[src/rtl/iterative_multiplier_if.sv]
// Register-file facing bus of the iterative multiplier: request side
// (start, operands, destination) and write-back side (busy, write port).
interface iterative_multiplier_if #(
  parameter int WIDTH  = 8,
  parameter int ADDR_W = 3
);
  logic              start;
  logic              op_high;
  logic [WIDTH-1:0]  operand_a;
  logic [WIDTH-1:0]  operand_b;
  logic [ADDR_W-1:0] dest_addr;
  logic              busy;
  logic [WIDTH-1:0]  write_data;
  logic [ADDR_W-1:0] write_addr;
  logic              write_enable;

  // Issuing side: drives requests, observes busy and the write port.
  modport master (
    output start, op_high, operand_a, operand_b, dest_addr,
    input  busy, write_data, write_addr, write_enable
  );

  // Multiplier side: accepts requests, drives busy and the write port.
  modport slave (
    input  start, op_high, operand_a, operand_b, dest_addr,
    output busy, write_data, write_addr, write_enable
  );
endinterface

[src/rtl/iterative_multiplier.sv]
// Shift-and-add unsigned multiplier, one multiplier bit per clock.
// A request is captured in IDLE, WIDTH iterations run in RUN, and the
// selected half of the 2*WIDTH-bit product is written back in DONE.
module iterative_multiplier #(
  parameter int WIDTH  = 8,
  parameter int ADDR_W = 3
) (
  input logic                  clk,
  input logic                  rst,
  iterative_multiplier_if.slave bus
);

  localparam int CNT_W = $clog2(WIDTH + 1);

  localparam logic [1:0] S_IDLE = 2'd0;
  localparam logic [1:0] S_RUN  = 2'd1;
  localparam logic [1:0] S_DONE = 2'd2;

  logic [1:0]         r_state;
  logic [CNT_W-1:0]   r_cnt;
  logic [2*WIDTH-1:0] r_acc;
  logic [WIDTH-1:0]   r_mcand;
  logic [WIDTH-1:0]   r_mplr;
  logic               r_op_high;
  logic [ADDR_W-1:0]  r_dest;
  logic               r_busy;
  logic               r_we;
  logic [WIDTH-1:0]   r_wdata;
  logic [ADDR_W-1:0]  r_waddr;

  logic [WIDTH:0]     w_sum;
  logic [2*WIDTH-1:0] w_acc_nxt;
  logic               w_last;

  // Picks the half of the full product requested by the instruction.
  function automatic logic [WIDTH-1:0] select_half(
    input logic [2*WIDTH-1:0] prod,
    input logic               hi
  );
    select_half = hi ? prod[2*WIDTH-1:WIDTH] : prod[WIDTH-1:0];
  endfunction

  // Conditional add into the upper half with carry kept, then the whole
  // {carry, accumulator} shifts right so no product bit is ever lost.
  always_comb begin
    w_sum     = {1'b0, r_acc[2*WIDTH-1:WIDTH]}
              + {1'b0, (r_mplr[0] ? r_mcand : {WIDTH{1'b0}})};
    w_acc_nxt = {w_sum, r_acc[WIDTH-1:1]};
    w_last    = (r_cnt == CNT_W'(WIDTH - 1));
  end

  // Control FSM plus datapath registers; every output comes from a flop.
  always_ff @(posedge clk or posedge rst) begin
    if (rst) begin
      r_state   <= S_IDLE;
      r_cnt     <= '0;
      r_acc     <= '0;
      r_mcand   <= '0;
      r_mplr    <= '0;
      r_op_high <= 1'b0;
      r_dest    <= '0;
      r_busy    <= 1'b0;
      r_we      <= 1'b0;
      r_wdata   <= '0;
      r_waddr   <= '0;
    end else begin
      case (r_state)
        S_IDLE: begin
          if (bus.start) begin
            r_mcand   <= bus.operand_a;
            r_mplr    <= bus.operand_b;
            r_op_high <= bus.op_high;
            r_dest    <= bus.dest_addr;
            r_acc     <= '0;
            r_cnt     <= '0;
            r_busy    <= 1'b1;
            r_state   <= S_RUN;
          end
        end
        S_RUN: begin
          r_acc  <= w_acc_nxt;
          r_mplr <= r_mplr >> 1;
          r_cnt  <= r_cnt + CNT_W'(1);
          // Last iteration: w_acc_nxt is the finished product, so the
          // write port is loaded on the same edge that enters DONE.
          if (w_last) begin
            r_wdata <= select_half(w_acc_nxt, r_op_high);
            r_waddr <= r_dest;
            r_we    <= (r_dest != '0);
            r_state <= S_DONE;
          end
        end
        S_DONE: begin
          r_we    <= 1'b0;
          r_busy  <= 1'b0;
          r_state <= S_IDLE;
        end
        default: begin
          r_we    <= 1'b0;
          r_busy  <= 1'b0;
          r_state <= S_IDLE;
        end
      endcase
    end
  end

  assign bus.busy         = r_busy;
  assign bus.write_data   = r_wdata;
  assign bus.write_addr   = r_waddr;
  assign bus.write_enable = r_we;

endmodule

[src/flat_wrapper.sv]
// flat-port wrapper written by rule: the top's interface ports become plain ports
module iterative_multiplier_flat 
#(
  parameter int WIDTH  = 8,
  parameter int ADDR_W = 3
)
  (clk, rst, bus_start, bus_op_high, bus_operand_a, bus_operand_b, bus_dest_addr, bus_busy, bus_write_data, bus_write_addr, bus_write_enable);
  iterative_multiplier_if #(.WIDTH(WIDTH), .ADDR_W(ADDR_W)) bus_i ();
  input logic clk;
  input logic rst;
  input wire logic [$bits(bus_i.start)-1:0] bus_start;
  input wire logic [$bits(bus_i.op_high)-1:0] bus_op_high;
  input wire logic [$bits(bus_i.operand_a)-1:0] bus_operand_a;
  input wire logic [$bits(bus_i.operand_b)-1:0] bus_operand_b;
  input wire logic [$bits(bus_i.dest_addr)-1:0] bus_dest_addr;
  output wire logic [$bits(bus_i.busy)-1:0] bus_busy;
  output wire logic [$bits(bus_i.write_data)-1:0] bus_write_data;
  output wire logic [$bits(bus_i.write_addr)-1:0] bus_write_addr;
  output wire logic [$bits(bus_i.write_enable)-1:0] bus_write_enable;
  assign bus_i.start = bus_start;
  assign bus_i.op_high = bus_op_high;
  assign bus_i.operand_a = bus_operand_a;
  assign bus_i.operand_b = bus_operand_b;
  assign bus_i.dest_addr = bus_dest_addr;
  assign bus_busy = bus_i.busy;
  assign bus_write_data = bus_i.write_data;
  assign bus_write_addr = bus_i.write_addr;
  assign bus_write_enable = bus_i.write_enable;
  iterative_multiplier #(.WIDTH(WIDTH), .ADDR_W(ADDR_W)) u_core (.clk(clk), .rst(rst), .bus(bus_i));
endmodule
[config.mk]
export PLATFORM = ihp-sg13g2
export DESIGN_NAME = iterative_multiplier_flat
export DESIGN_NICKNAME = d
export VERILOG_FILES = /design/src/rtl/iterative_multiplier_if.sv /design/src/rtl/iterative_multiplier.sv /design/src/flat_wrapper.sv
export SDC_FILE = /design/constraint.sdc
export NUM_CORES = 1
export LEC_CHECK = 0
export BUFFER_PORTS_ARGS = -buffer_cell sg13g2_buf_1
export CELL_PAD_IN_SITES_DETAIL_PLACEMENT = 1
export CELL_PAD_IN_SITES_GLOBAL_PLACEMENT = 2
export CORE_ASPECT_RATIO = 0.9
export CORE_MARGIN = 24
export CORE_UTILIZATION = 39
export DETAILED_ROUTE_END_ITERATION = 8
export PLACE_DENSITY_LB_ADDON = 0.1
export SETUP_SLACK_MARGIN = 0.3
export SLEW_MARGIN = 20
export SYNTH_ARGS = -nofsm -noshare
export SYNTH_HDL_FRONTEND = slang
export SYNTH_SLANG_ARGS = --single-unit
[constraint.sdc]
create_clock -name clk -period 1.7 [get_ports clk]
set_input_delay 0.255 -clock clk [delete_from_list [all_inputs] [get_ports clk]]
set_output_delay 0.255 -clock clk [all_outputs]
set_load 0.05 [all_outputs]
==> results.md, run 1 <==
* CP Capture Type: register
* Post-synthesis sequential area ratio at 54.3%
* Max-slew violations at 0
* WP data arrival at 1.56 ns
* CTS root buf: buf_4
* Place WS at 0.0314 ns
* HPWL Detailed at 7530 um
* Syn Area/Cell at ~17 sq um
* Most frequent cells in the layout: buf_1, dfrbpq_1, nand2_1
* Total die area at approximately 26000 sq um
* Yosys warns at 1
* Via Count at 2277
* CP startpoint kind: register
* Placer Congestion at roughly 0.47
* Metal3 GRT Util at 9.16%
* Maxcap violations at 0
* Final non-filler cell total at 368
* Synth top area cells: dfrbpq_1, nand2_1, o21ai_1
* Die Span Y at approximately 150 um
* Gr ovfl total at 0
* Post-synth top area cell: dfrbpq_1
* Clock-pin slew on the worst setup and hold paths at 0.05 ns
* Outcome: complete, no violations
* Worst-skew pair later-pin latency at about 0.24 ns
* Via-per-instance ratio at 6.19
* Metal4 GRT Util at 0%
* HP Class: input pin to register
* Most used routing layer: Metal2
* Die width at 166 um
* Slowest cell on the critical path: dfrbpq_2
* Final wirelength at 10100 um
* Maximum vdd drop at about 11 mV
* # rows at 27
* Global-route usage over all layers at approximately 5.6%
* Htree depth at 3
* Yosys top cell area share at between 50% and 60%
* Core Util, Final at a little under half
* Synth Cell Area at 4870 sq um
* Leakage power at 392 nW
* Layout cell share with drive strength beyond 1 at 8.42%
* Initial antenna violation count at 0
* RSZ-0062 raised after global routing: yes
* Routed Antenna Nets at 0
* Data required, critical path at 1.81 ns
* Num CTS Buffers at 9
* Clock Path Buffers at 2
* Crit path cell chain: nand3_1, a221oi_1, a221oi_1, buf_2, buf_1, a21oi_2, xnor2_1, mux2_1, nand4_1
* Slowest stage delay, CP at 0.21 ns
* Number of global-route vias before repair at 2505
* Most common library cell in the layout ignoring fill and taps: buf_1
* Area growth syn-to-layout at 14.4%
* Fin crit share at between 80 and 90%
* Hold-fix buffers, CTS at 0
* Syn nets at between 300 and 400
* Average wire per standard cell at about 27 um
* Core Box Area at 12000 sq um
* Minimum clock period at 1.45 ns
* Max-fanout violation count at 0
* Worst Skew at ~0.0056 ns
* Tapcell Cnt at 0
* Ant diodes at 0
* Multi-input gate area at 2030 sq um
* Final instance area at 5580 sq um
* Final Hold Viols at 0
* Drt pass-1 iters at 4
* CTS tree: built
* Final setup vio count at 0
* # IOs at 36
* Final WS setup at approximately 0.25 ns
* Hold_ws at 0.173 ns
* Post-synth cell types at 24
* Top cell by count, worst path: a221oi_1
* Total power at 4.84 mW
* Iter 0 DRT Violations at approximately 120
* Type of the worst setup path: register to register
* Setup TNS at 0 ns
* Fill count at between 800 and 900
* DRC errors left at 0
* Cells after synthesis at 287
* Number of port buffers at 35
* Yosys reg bits at 54
* First-pass GRT wire length at approximately 16000 um
* Nets at 391
* Grt Metal2 use at 13.7%
* Clk sinks at 54
* Initial core utilization at 40.6%
* Fmax at 691 MHz
* Worst-Margin Slew at just under 0.3 ns
* Crit Path Max Fanout at 5
* Slew margin rel. at between 80% and 90%
* Placed standard-cell area at ~5300 sq um
* Placed insts at 340
* Pin count of the biggest net entering global routing at 9
* PD cells at about 870 nW/um^2
* Register area at about 2700 sq um
[cell type report]
cell class                 instances  area share, %
inverter                          21           2.08
clock buffer                       9           2.34
multi-input combinational        197           36.4
sequential                        54           47.6
timing repair buffer              85           11.4
clock inverter                     2          0.195
[per-layer routing]
layer	vias to the layer above	routed length, um
Metal5	-	0
Metal3	10	4620
Metal2	1063	5380
Metal4	0	80
Metal1	1204	-
[report_power, final]
| group | internal (mW) | total [mW] | switching [mW] |
|---|---|---|---|
| logic | 0.642 | 1.63 | 0.988 |
| registers | 2.46 | 2.74 | 0.276 |
| clock network | 0.199 | 0.473 | 0.274 |
| total | 3.30 | 4.84 | 1.54 |
[state kept, by name, summed over array words and instances (netlist names), 2 cells and up]
signal / cells
u_core.r_mplr: 8
u_core.bus.write_data: 8
u_core.bus.write_addr: 3
u_core.r_dest: 3
u_core.r_mcand: 8
u_core.r_cnt: 4
u_core.r_state: 2
u_core.r_acc: 15
[cell usage after synthesis, drive strengths merged]
library cell  count
a21o              7
o21ai            28
nand2            41
and2              3
dfrbpq           54
nor4              2
inv              21
nor2             15
nor3              7
or4               3
xnor2             9
a22oi            17
nor2b             8
a221oi            4
nand3            12
a21oi            15
buf              15
mux2             13
nand4             4
and3              4
xor2              3
or2               2
[final timing paths]
kind                                     startpoint                  endpoint  slack (ns)  depth (start not counted)
min reg2reg                u_core.bus.write_data[0]  u_core.bus.write_data[0]        0.28                          2
min                                bus_operand_a[3]         u_core.r_mcand[3]        0.17                          3
max in group asynchronous                       rst  u_core.bus.write_data[1]        0.97                          4
min in group asynchronous                       rst  u_core.bus.write_data[7]        0.26                          2
max reg2reg                         u_core.r_acc[8]  u_core.bus.write_data[5]        0.25                          9
max                                 u_core.r_acc[8]  u_core.bus.write_data[5]        0.25                          9
[kinds of logic after synthesis]
group	Yosys count	share of synthesized area, %
XOR/XNOR	12	3.57
multiplexers	13	4.84
AND/OR/NAND/NOR	101	17.8
buffers and inverters	36	4.58
flip-flops	54	54.3
AO/OA/AOI/OAI	71	14.9
[critical path, delay by kind of cell (launching register included)]
| kind | cells | cell delay, ns |
|---|---|---|
| AOI/OAI and AO/OA | 3 | 0.38 |
| xor gates and xnor gates | 1 | 0.16 |
| buffers and inverters | 2 | 0.21 |
| DFF | 1 | 0.21 |
| muxes | 1 | 0.20 |
| and+or+nand+nor | 2 | 0.17 |
[repair_timing]
action                     in CTS  in global routing
gates resized for setup         5                  9
setup buffers                  12                  5
pin swaps                       6                 21
setup endpoints to repair      10                 12
No activity file was read; power rests on OpenSTA's default activity.
==> run 2, diff against run 1 <==
==> constraint.sdc (replaced) <==
create_clock -name clk -period 1.7 [get_ports clk]
set_input_delay 0 -clock clk [delete_from_list [all_inputs] [get_ports clk]]
set_output_delay 0 -clock clk [all_outputs]
set_load 0.05 [all_outputs]
==> results.md, run 2 (synthesized netlist as in run 1, its figures left out) <==
* CP startpoint kind: register
* Drt pass-1 iters at 4 (unchanged)
* Final setup vio count at 0 (unchanged)
* DR WL Metal3 at 4750 um (+2.9%)
* DRC errors left at 0 (unchanged)
* Minimum clock period at 1.42 ns (-0.0225 ns)
* Type of the worst setup path: register to register
* Maximum vdd drop at 11.5 mV (+5.8%)
* Cell Int Power at 3.34 mW (+1.0%)
* Number of port buffers at 35 (unchanged)
* Layout cell share with drive strength beyond 1 at 6.70% (-1.7 points)
* Top Family by Delay on Critical Path: compound AO/OA/AOI/OAI gates
* Slew margin rel. at 90.9% (+2.4 points)
* Metal2 WL at 5570 um (+3.5%)
* Clock Path Buffers at 2 (unchanged)
* Combinational fraction of design power at 34.5% (+0.9 points)
* Fmax at 702 MHz (+1.6%)
* Outcome: complete, no violations
* Worst-Margin Slew at 0.229 ns (-0.0605 ns)
* HP Class: input pin to asynchronous set/reset pin
* Pin count of the biggest net entering global routing at 9 (unchanged)
* Die Span Y at 154 um (unchanged)
* First-pass GRT wire length at 16700 um (+1.7%)
* Via Count at 2363 (+3.8%)
* PD cells at 840 nW/um^2 (-3.3%)
* Setup TNS at 0 ns (unchanged)
* RR Startpoint: u_core.r_acc[8]
* Switching share of power at 32.0% (+0.22 points)
* Max-fanout violation count at 0 (unchanged)
* Crit Path Max Fanout at 6 (+1)
* Maxcap violations at 0 (unchanged)
* Number of global-route vias before repair at 2578 (+2.9%)
* Most common library cell in the layout ignoring fill and taps: buf_1
* Iter 0 DRT Violations at 142 (+16%)
* Core Box Area at 12000 sq um (unchanged)
* Biggest register: u_core.r_acc
* Global-route usage over all layers at 5.68% (+0.10 points)
* Area growth syn-to-layout at 19.9%
* CP Buf/Inv Count at 3 (+1)
* RSZ-0062 raised after global routing: yes
* Clk sinks at 54 (unchanged)
* HPWL Detailed at 7660 um (+1.7%)
* Via-per-instance ratio at 6.09 (-1.6%)
* Clock-pin slew on the worst setup and hold paths at 0.05 ns (about the same)
* Final wirelength at 10400 um (+3.3%)
* # rows at 27 (unchanged)
* Routed Antenna Nets at 0 (unchanged)
* Tapcell Cnt at 0 (unchanged)
* WL Metal4 at 77 um (-3.8%)
* R2r worst-path depth at 10 (+1)
* Gr ovfl total at 0 (unchanged)
* Htree depth at 3 (unchanged)
* Nets at 411 (+5.1%)
* Sequential share of power at 55.8% (-0.8 points)
* Placer Congestion at 0.462 (-1.2%)
* R2r setup slk at 0.28 ns (+0.02 ns)
* Average wire per standard cell at 26.8 um (-2.0%)
* Worst Skew at 0.00220 ns (-0.00340 ns)
* Psw at 1.57 mW (+2.1%)
* CP Capture Type: register
* CTS root buf: buf_4
* Most frequent cells in the layout: buf_1, dfrbpq_1, nand2_1
* Core Util, Final at 48.7% (+2.2 points)
* Crit Reg-Reg Endpoint: u_core.r_acc[13]
* Initial antenna violation count at 0 (unchanged)
* Hold_ws at 0.0194 ns (-0.153 ns)
* Slowest stage delay, CP at 0.21 ns (about the same)
* Fin crit share at 83.8% (-1.3 points)
* Die width at 166 um (unchanged)
* # IOs at 36 (unchanged)
* Final WS setup at 0.275 ns (+0.0225 ns)
* Max reg flops at 15 (unchanged)
* Max-slew violations at 0 (unchanged)
* Leakage power at 378 nW (-3.8%)
* Place WS at 0.0937 ns (+0.0623 ns)
* Data required, critical path at 1.82 ns (about the same)
* CTS tree: built
* Num CTS Buffers at 9 (unchanged)
* Clock Power Share at 9.7% (about the same)
* Worst-skew pair later-pin latency at 0.23 ns (about the same)
* Slowest cell on the critical path: dfrbpq_2
* Final Hold Viols at 0 (unchanged)
* Ant diodes at 0 (unchanged)
* Crit path cell chain: nand3_1, buf_1, a21oi_2, a221oi_1, buf_8, a21oi_2, xnor2_1, buf_1, o21ai_1, nand3_1
* Initial core utilization at 40.6% (unchanged)
* WP data arrival at 1.54 ns (-0.02 ns)
* Total die area at 25500 sq um (unchanged)
run 2: changes by cell type in the layout (fill, tap and decap cells not counted):
cell | before | now
dlygate4sd3_1 | 0 | 13
nor2_1 | 14 | 15
buf_8 | 0 | 1
buf_2 | 9 | 5
inv_2 | 1 | 0
buf_1 | 76 | 86
nor2_2 | 1 | 0
inv_1 | 22 | 23
run 2: metal layers:
layer   GRT usage [%]  share of wire, %
Metal2           13.9                54
Metal3           9.32                46
Metal4              0              0.74
Metal5              0             0.077
run 2: layout make-up:
type                    instances  area (sq um)
fillers                       827          6160
flip-flops and latches         54          2650
multi-input cells             197          2030
repair buffers                105           905
clock buffers                   9           131
inverters                      21           114
clock inverters                 2          10.9
run 2: worst reg2reg max path: stages, from the launching register on:
cell and delay, ns:
dfrbpq_2 0.21, nand3_1 0.07, buf_1 0.09, a21oi_2 0.08, a221oi_1 0.21, buf_8 0.14, a21oi_2 0.07, xnor2_1 0.16
buf_1 0.11, o21ai_1 0.09, nand3_1 0.08
run 2: repair_timing:
| item | CTS | global route |
|---|---|---|
| endpoints found under the hold margin | 13 | 0 |
| gates resized for setup | 7 | 4 |
| setup buffers | 10 | 12 |
| setup endpoints to repair | 10 | 27 |
| hold buffers | 13 | 0 |
| pin swaps | 5 | 21 |
run 2: worst max path at each step:
stage	start	to	slack (ns)	cells after the start
2_1_floorplan	u_core.r_acc[8]	u_core.r_acc[14]	0.32	7
3_5_place_dp	u_core.r_acc[8]	u_core.r_acc[14]	0.09	7
6_report	u_core.r_acc[8]	u_core.r_acc[13]	0.28	10
4_1_cts	u_core.r_mcand[0]	u_core.bus.write_data[2]	0.32	11
5_1_grt	u_core.r_acc[8]	u_core.bus.write_data[4]	0.18	9
3_3_place_gp	u_core.r_acc[8]	u_core.bus.write_data[5]	0.14	7
run 2: stage by stage:
stage	instance area, sq um	std cells	power [mW]
floorplan	4870	287	3.80
global placement	5280	342	4.23
detailed placement	5280	342	4.25
CTS	5740	376	4.84
global route	5840	388	5.22
finish	5840	388	4.91
run 2: power groups by stage:
stage | clock, mW | sequential (mW) | combinational (mW)
finish | 0.477 | 2.74 | 1.69
global route | 0.536 | 2.79 | 1.89
CTS | 0.488 | 2.74 | 1.61
detailed placement | 0 | 2.76 | 1.49
global placement | 0 | 2.75 | 1.47
floorplan | 0 | 2.89 | 0.903
==> run 3, diff against run 2 <==
--- a/config.mk
+++ b/config.mk
@@ -10,7 +10,7 @@
 export CELL_PAD_IN_SITES_GLOBAL_PLACEMENT = 2
 export CORE_ASPECT_RATIO = 0.9
 export CORE_MARGIN = 24
-export CORE_UTILIZATION = 39
+export CORE_UTILIZATION = 35
 export DETAILED_ROUTE_END_ITERATION = 8
 export PLACE_DENSITY_LB_ADDON = 0.1
 export SETUP_SLACK_MARGIN = 0.3
==> constraint.sdc (replaced) <==
create_clock -name clk -period 1.3 [get_ports clk]
set_input_delay 0 -clock clk [delete_from_list [all_inputs] [get_ports clk]]
set_output_delay 0 -clock clk [all_outputs]
set_load 0.05 [all_outputs]
==> results.md, run 3 (synthesized netlist as in run 1, its figures left out) <==
* Die width at 172 um (+4.0%)
* Slew margin rel. at 90.6% (-0.22 points)
* Final Hold Viols at 0 (unchanged)
* Number of port buffers at 35 (unchanged)
* Placer Congestion at 0.463 (+0.17%)
* Total die area at 27600 sq um (+7.9%)
* Slowest stage delay, CP at 0.20 ns (about the same)
* Crit Path Max Fanout at 3 (-3)
* Most frequent cells in the layout: buf_1, dfrbpq_1, nand2_1
* DR WL Metal3 at 4730 um (-0.46%)
* Clock-pin slew on the worst setup and hold paths at 0.06 ns (about the same)
* Final setup vio count at 12 (+12)
* # rows at 28 (+3.7%)
* Htree depth at 3 (unchanged)
* Via-per-instance ratio at 5.84 (-4.0%)
* CTS root buf: buf_4
* HPWL Detailed at 8050 um (+5.1%)
* Worst-skew pair later-pin latency at 0.24 ns (about the same)
* PD cells at 1070 nW/um^2 (+28%)
* Worst Skew at 0.00737 ns (+0.00517 ns)
* Maximum vdd drop at 13.1 mV (+14%)
* Clk sinks at 54 (unchanged)
* CP Capture Type: register
* Max reg flops at 15 (unchanged)
* Ant diodes at 0 (unchanged)
* WP data arrival at 1.53 ns (about the same)
* Crit path cell chain: nand3_1, a221oi_1, buf_1, buf_1, buf_1, buf_1, xnor2_1, nor2_1, xnor2_1, a21oi_2, a21o_1
* Die Span Y at 160 um (+3.8%)
* Average wire per standard cell at 25.3 um (-5.7%)
* Final WS setup at -0.109 ns (-0.384 ns)
* Leakage power at 433 nW (+15%)
* Tapcell Cnt at 0 (unchanged)
* Global-route usage over all layers at 5.28% (-0.40 points)
* CTS tree: built
* Metal2 WL at 5540 um (-0.59%)
* Fin crit share at 108% (+25 points)
* Core Box Area at 13200 sq um (+9.6%)
* Data required, critical path at 1.42 ns (-0.40 ns)
* Num CTS Buffers at 9 (unchanged)
* WL Metal4 at 145 um (+88%)
* Number of global-route vias before repair at 2604 (+1.0%)
* Biggest register: u_core.r_acc
* HP Class: input pin to register
* Total power at 6.67 mW (+36%)
* Slowest cell on the critical path: dfrbpq_2
* Sequential share of power at 53.5% (-2.3 points)
* Minimum clock period at 1.41 ns (-0.0164 ns)
* Area growth syn-to-layout at 27.6%
* DRC errors left at 0 (unchanged)
* First-pass GRT wire length at 16700 um (-0.47%)
* Type of the worst setup path: register to register
* Maxcap violations at 0 (unchanged)
* Failing checks: setup timing
* Core Util, Final at 47.2% (-1.5 points)
* Fill count at 899 (+8.7%)
* # IOs at 36 (unchanged)
* Routed Antenna Nets at 0 (unchanged)
* Most common library cell in the layout ignoring fill and taps: buf_1
* Initial antenna violation count at 0 (unchanged)
* Clock Path Buffers at 2 (unchanged)
* Initial core utilization at 37.0% (-3.6 points)
* Pin count of the biggest net entering global routing at 9 (unchanged)
* Worst-Margin Slew at 0.235 ns (+0.00562 ns)
* Fmax at 710 MHz (+1.2%)
* RSZ-0062 raised after global routing: yes
* Final wirelength at 10400 um (+0.18%)
* Switching share of power at 31.3% (-0.67 points)
* Cell Int Power at 4.58 mW (+37%)
* Nets at 430 (+4.6%)
* CP startpoint kind: register
* Via Count at 2408 (+1.9%)
* Top cell by count, worst path: buf_1
* Iter 0 DRT Violations at 82 (-42%)
* Gr ovfl total at 0 (unchanged)
* Layout cell share with drive strength beyond 1 at 12.9% (+6.2 points)
* Psw at 2.09 mW (+33%)
* Combinational fraction of design power at 36.3% (+1.8 points)
* Clock Power Share at 10.2% (+0.5 points)
* Drt pass-1 iters at 4 (unchanged)
* Max-slew violations at 0 (unchanged)
* Max-fanout violation count at 0 (unchanged)
* Outcome: complete, but fails checks
## run 3: cell types whose count changed in the layout (fill, tap and decap cells not counted), moves of 2 or more
cell,previous run,this run
buf_1,86,97
buf_2,5,9
buf_4,9,12
buf_8,1,6
dfrbpq_1,49,44
dfrbpq_2,5,10
inv_1,23,20
inv_2,0,3
nand2_1,41,39
nand2_2,0,2
## run 3: metrics by stage
step                instance area [sq um]  instances  setup WS, ns  TNS (ns)  hold WS [ns]
floorplan                            4900        287       -0.0140   -0.0229        0.0956
global placement                     5440        359       -0.0586    -0.268         0.159
detailed placement                   5440        359       -0.0951    -0.610         0.161
CTS                                  5910        395       -0.0907    -0.594        0.0149
global route                         6220        412        -0.210     -2.16       0.00121
finish                               6220        412        -0.109    -0.939        0.0243
## run 3: repair_timing
action                                  in CTS  in global routing
pin swaps                                   10                 15
hold endpoints to repair                    13                  0
resized for setup                           14                 26
setup buffers                                7                 17
hold buffers                                13                  0
endpoints found under the setup margin      38                 41
## run 3: critical path: cells and delay by family (launching register included)
kind | cells | cell delay [ns]
buffers and inverters | 4 | 0.30
xor gates and xnor gates | 2 | 0.20
and+or+nand+nor | 2 | 0.19
AOI/OAI and AO/OA | 3 | 0.41
DFF | 1 | 0.20
## run 3: power by group through the flow
stage	Combinational, mW	Clock (mW)	Sequential, mW
2_1_floorplan	1.20	0	3.79
3_3_place_gp	2.11	0	3.59
3_5_place_dp	2.13	0	3.60
4_1_cts	2.24	0.702	3.57
5_1_grt	2.68	0.766	3.64
6_report	2.42	0.681	3.57
## run 3: cell type report
type,instances,area [sq um],share of cell area (%)
multi-input cells,197,2060,33.2
clock inverters,2,10.9,0.175
flip-flops and latches,54,2660,42.8
clock buffers,14,167,2.69
repair buffers,124,1190,19.2
inverters,21,120,1.93
## run 3: final timing paths
check	startpoint	endpoint	slack (ns)	depth (start not counted)
max	u_core.r_mcand[0]	u_core.bus.write_data[2]	-0.11	11
min	bus_operand_b[4]	u_core.r_mplr[4]	0.02	4
max reg2reg	u_core.r_mcand[0]	u_core.bus.write_data[2]	-0.11	11
min reg2reg	u_core.bus.write_data[0]	u_core.bus.write_data[0]	0.29	2
max in group asynchronous	rst	u_core.bus.write_data[0]	0.82	4
min in group asynchronous	rst	u_core.r_acc[13]	0.15	3
## run 3: per-layer routing
layer	global-route usage [%]	part of all wire [%]	vias up
Metal5	0	0.13	-
Metal4	0	1.4	2
Metal3	8.70	45	27
Metal2	12.8	53	1092
Metal1	-	-	1287
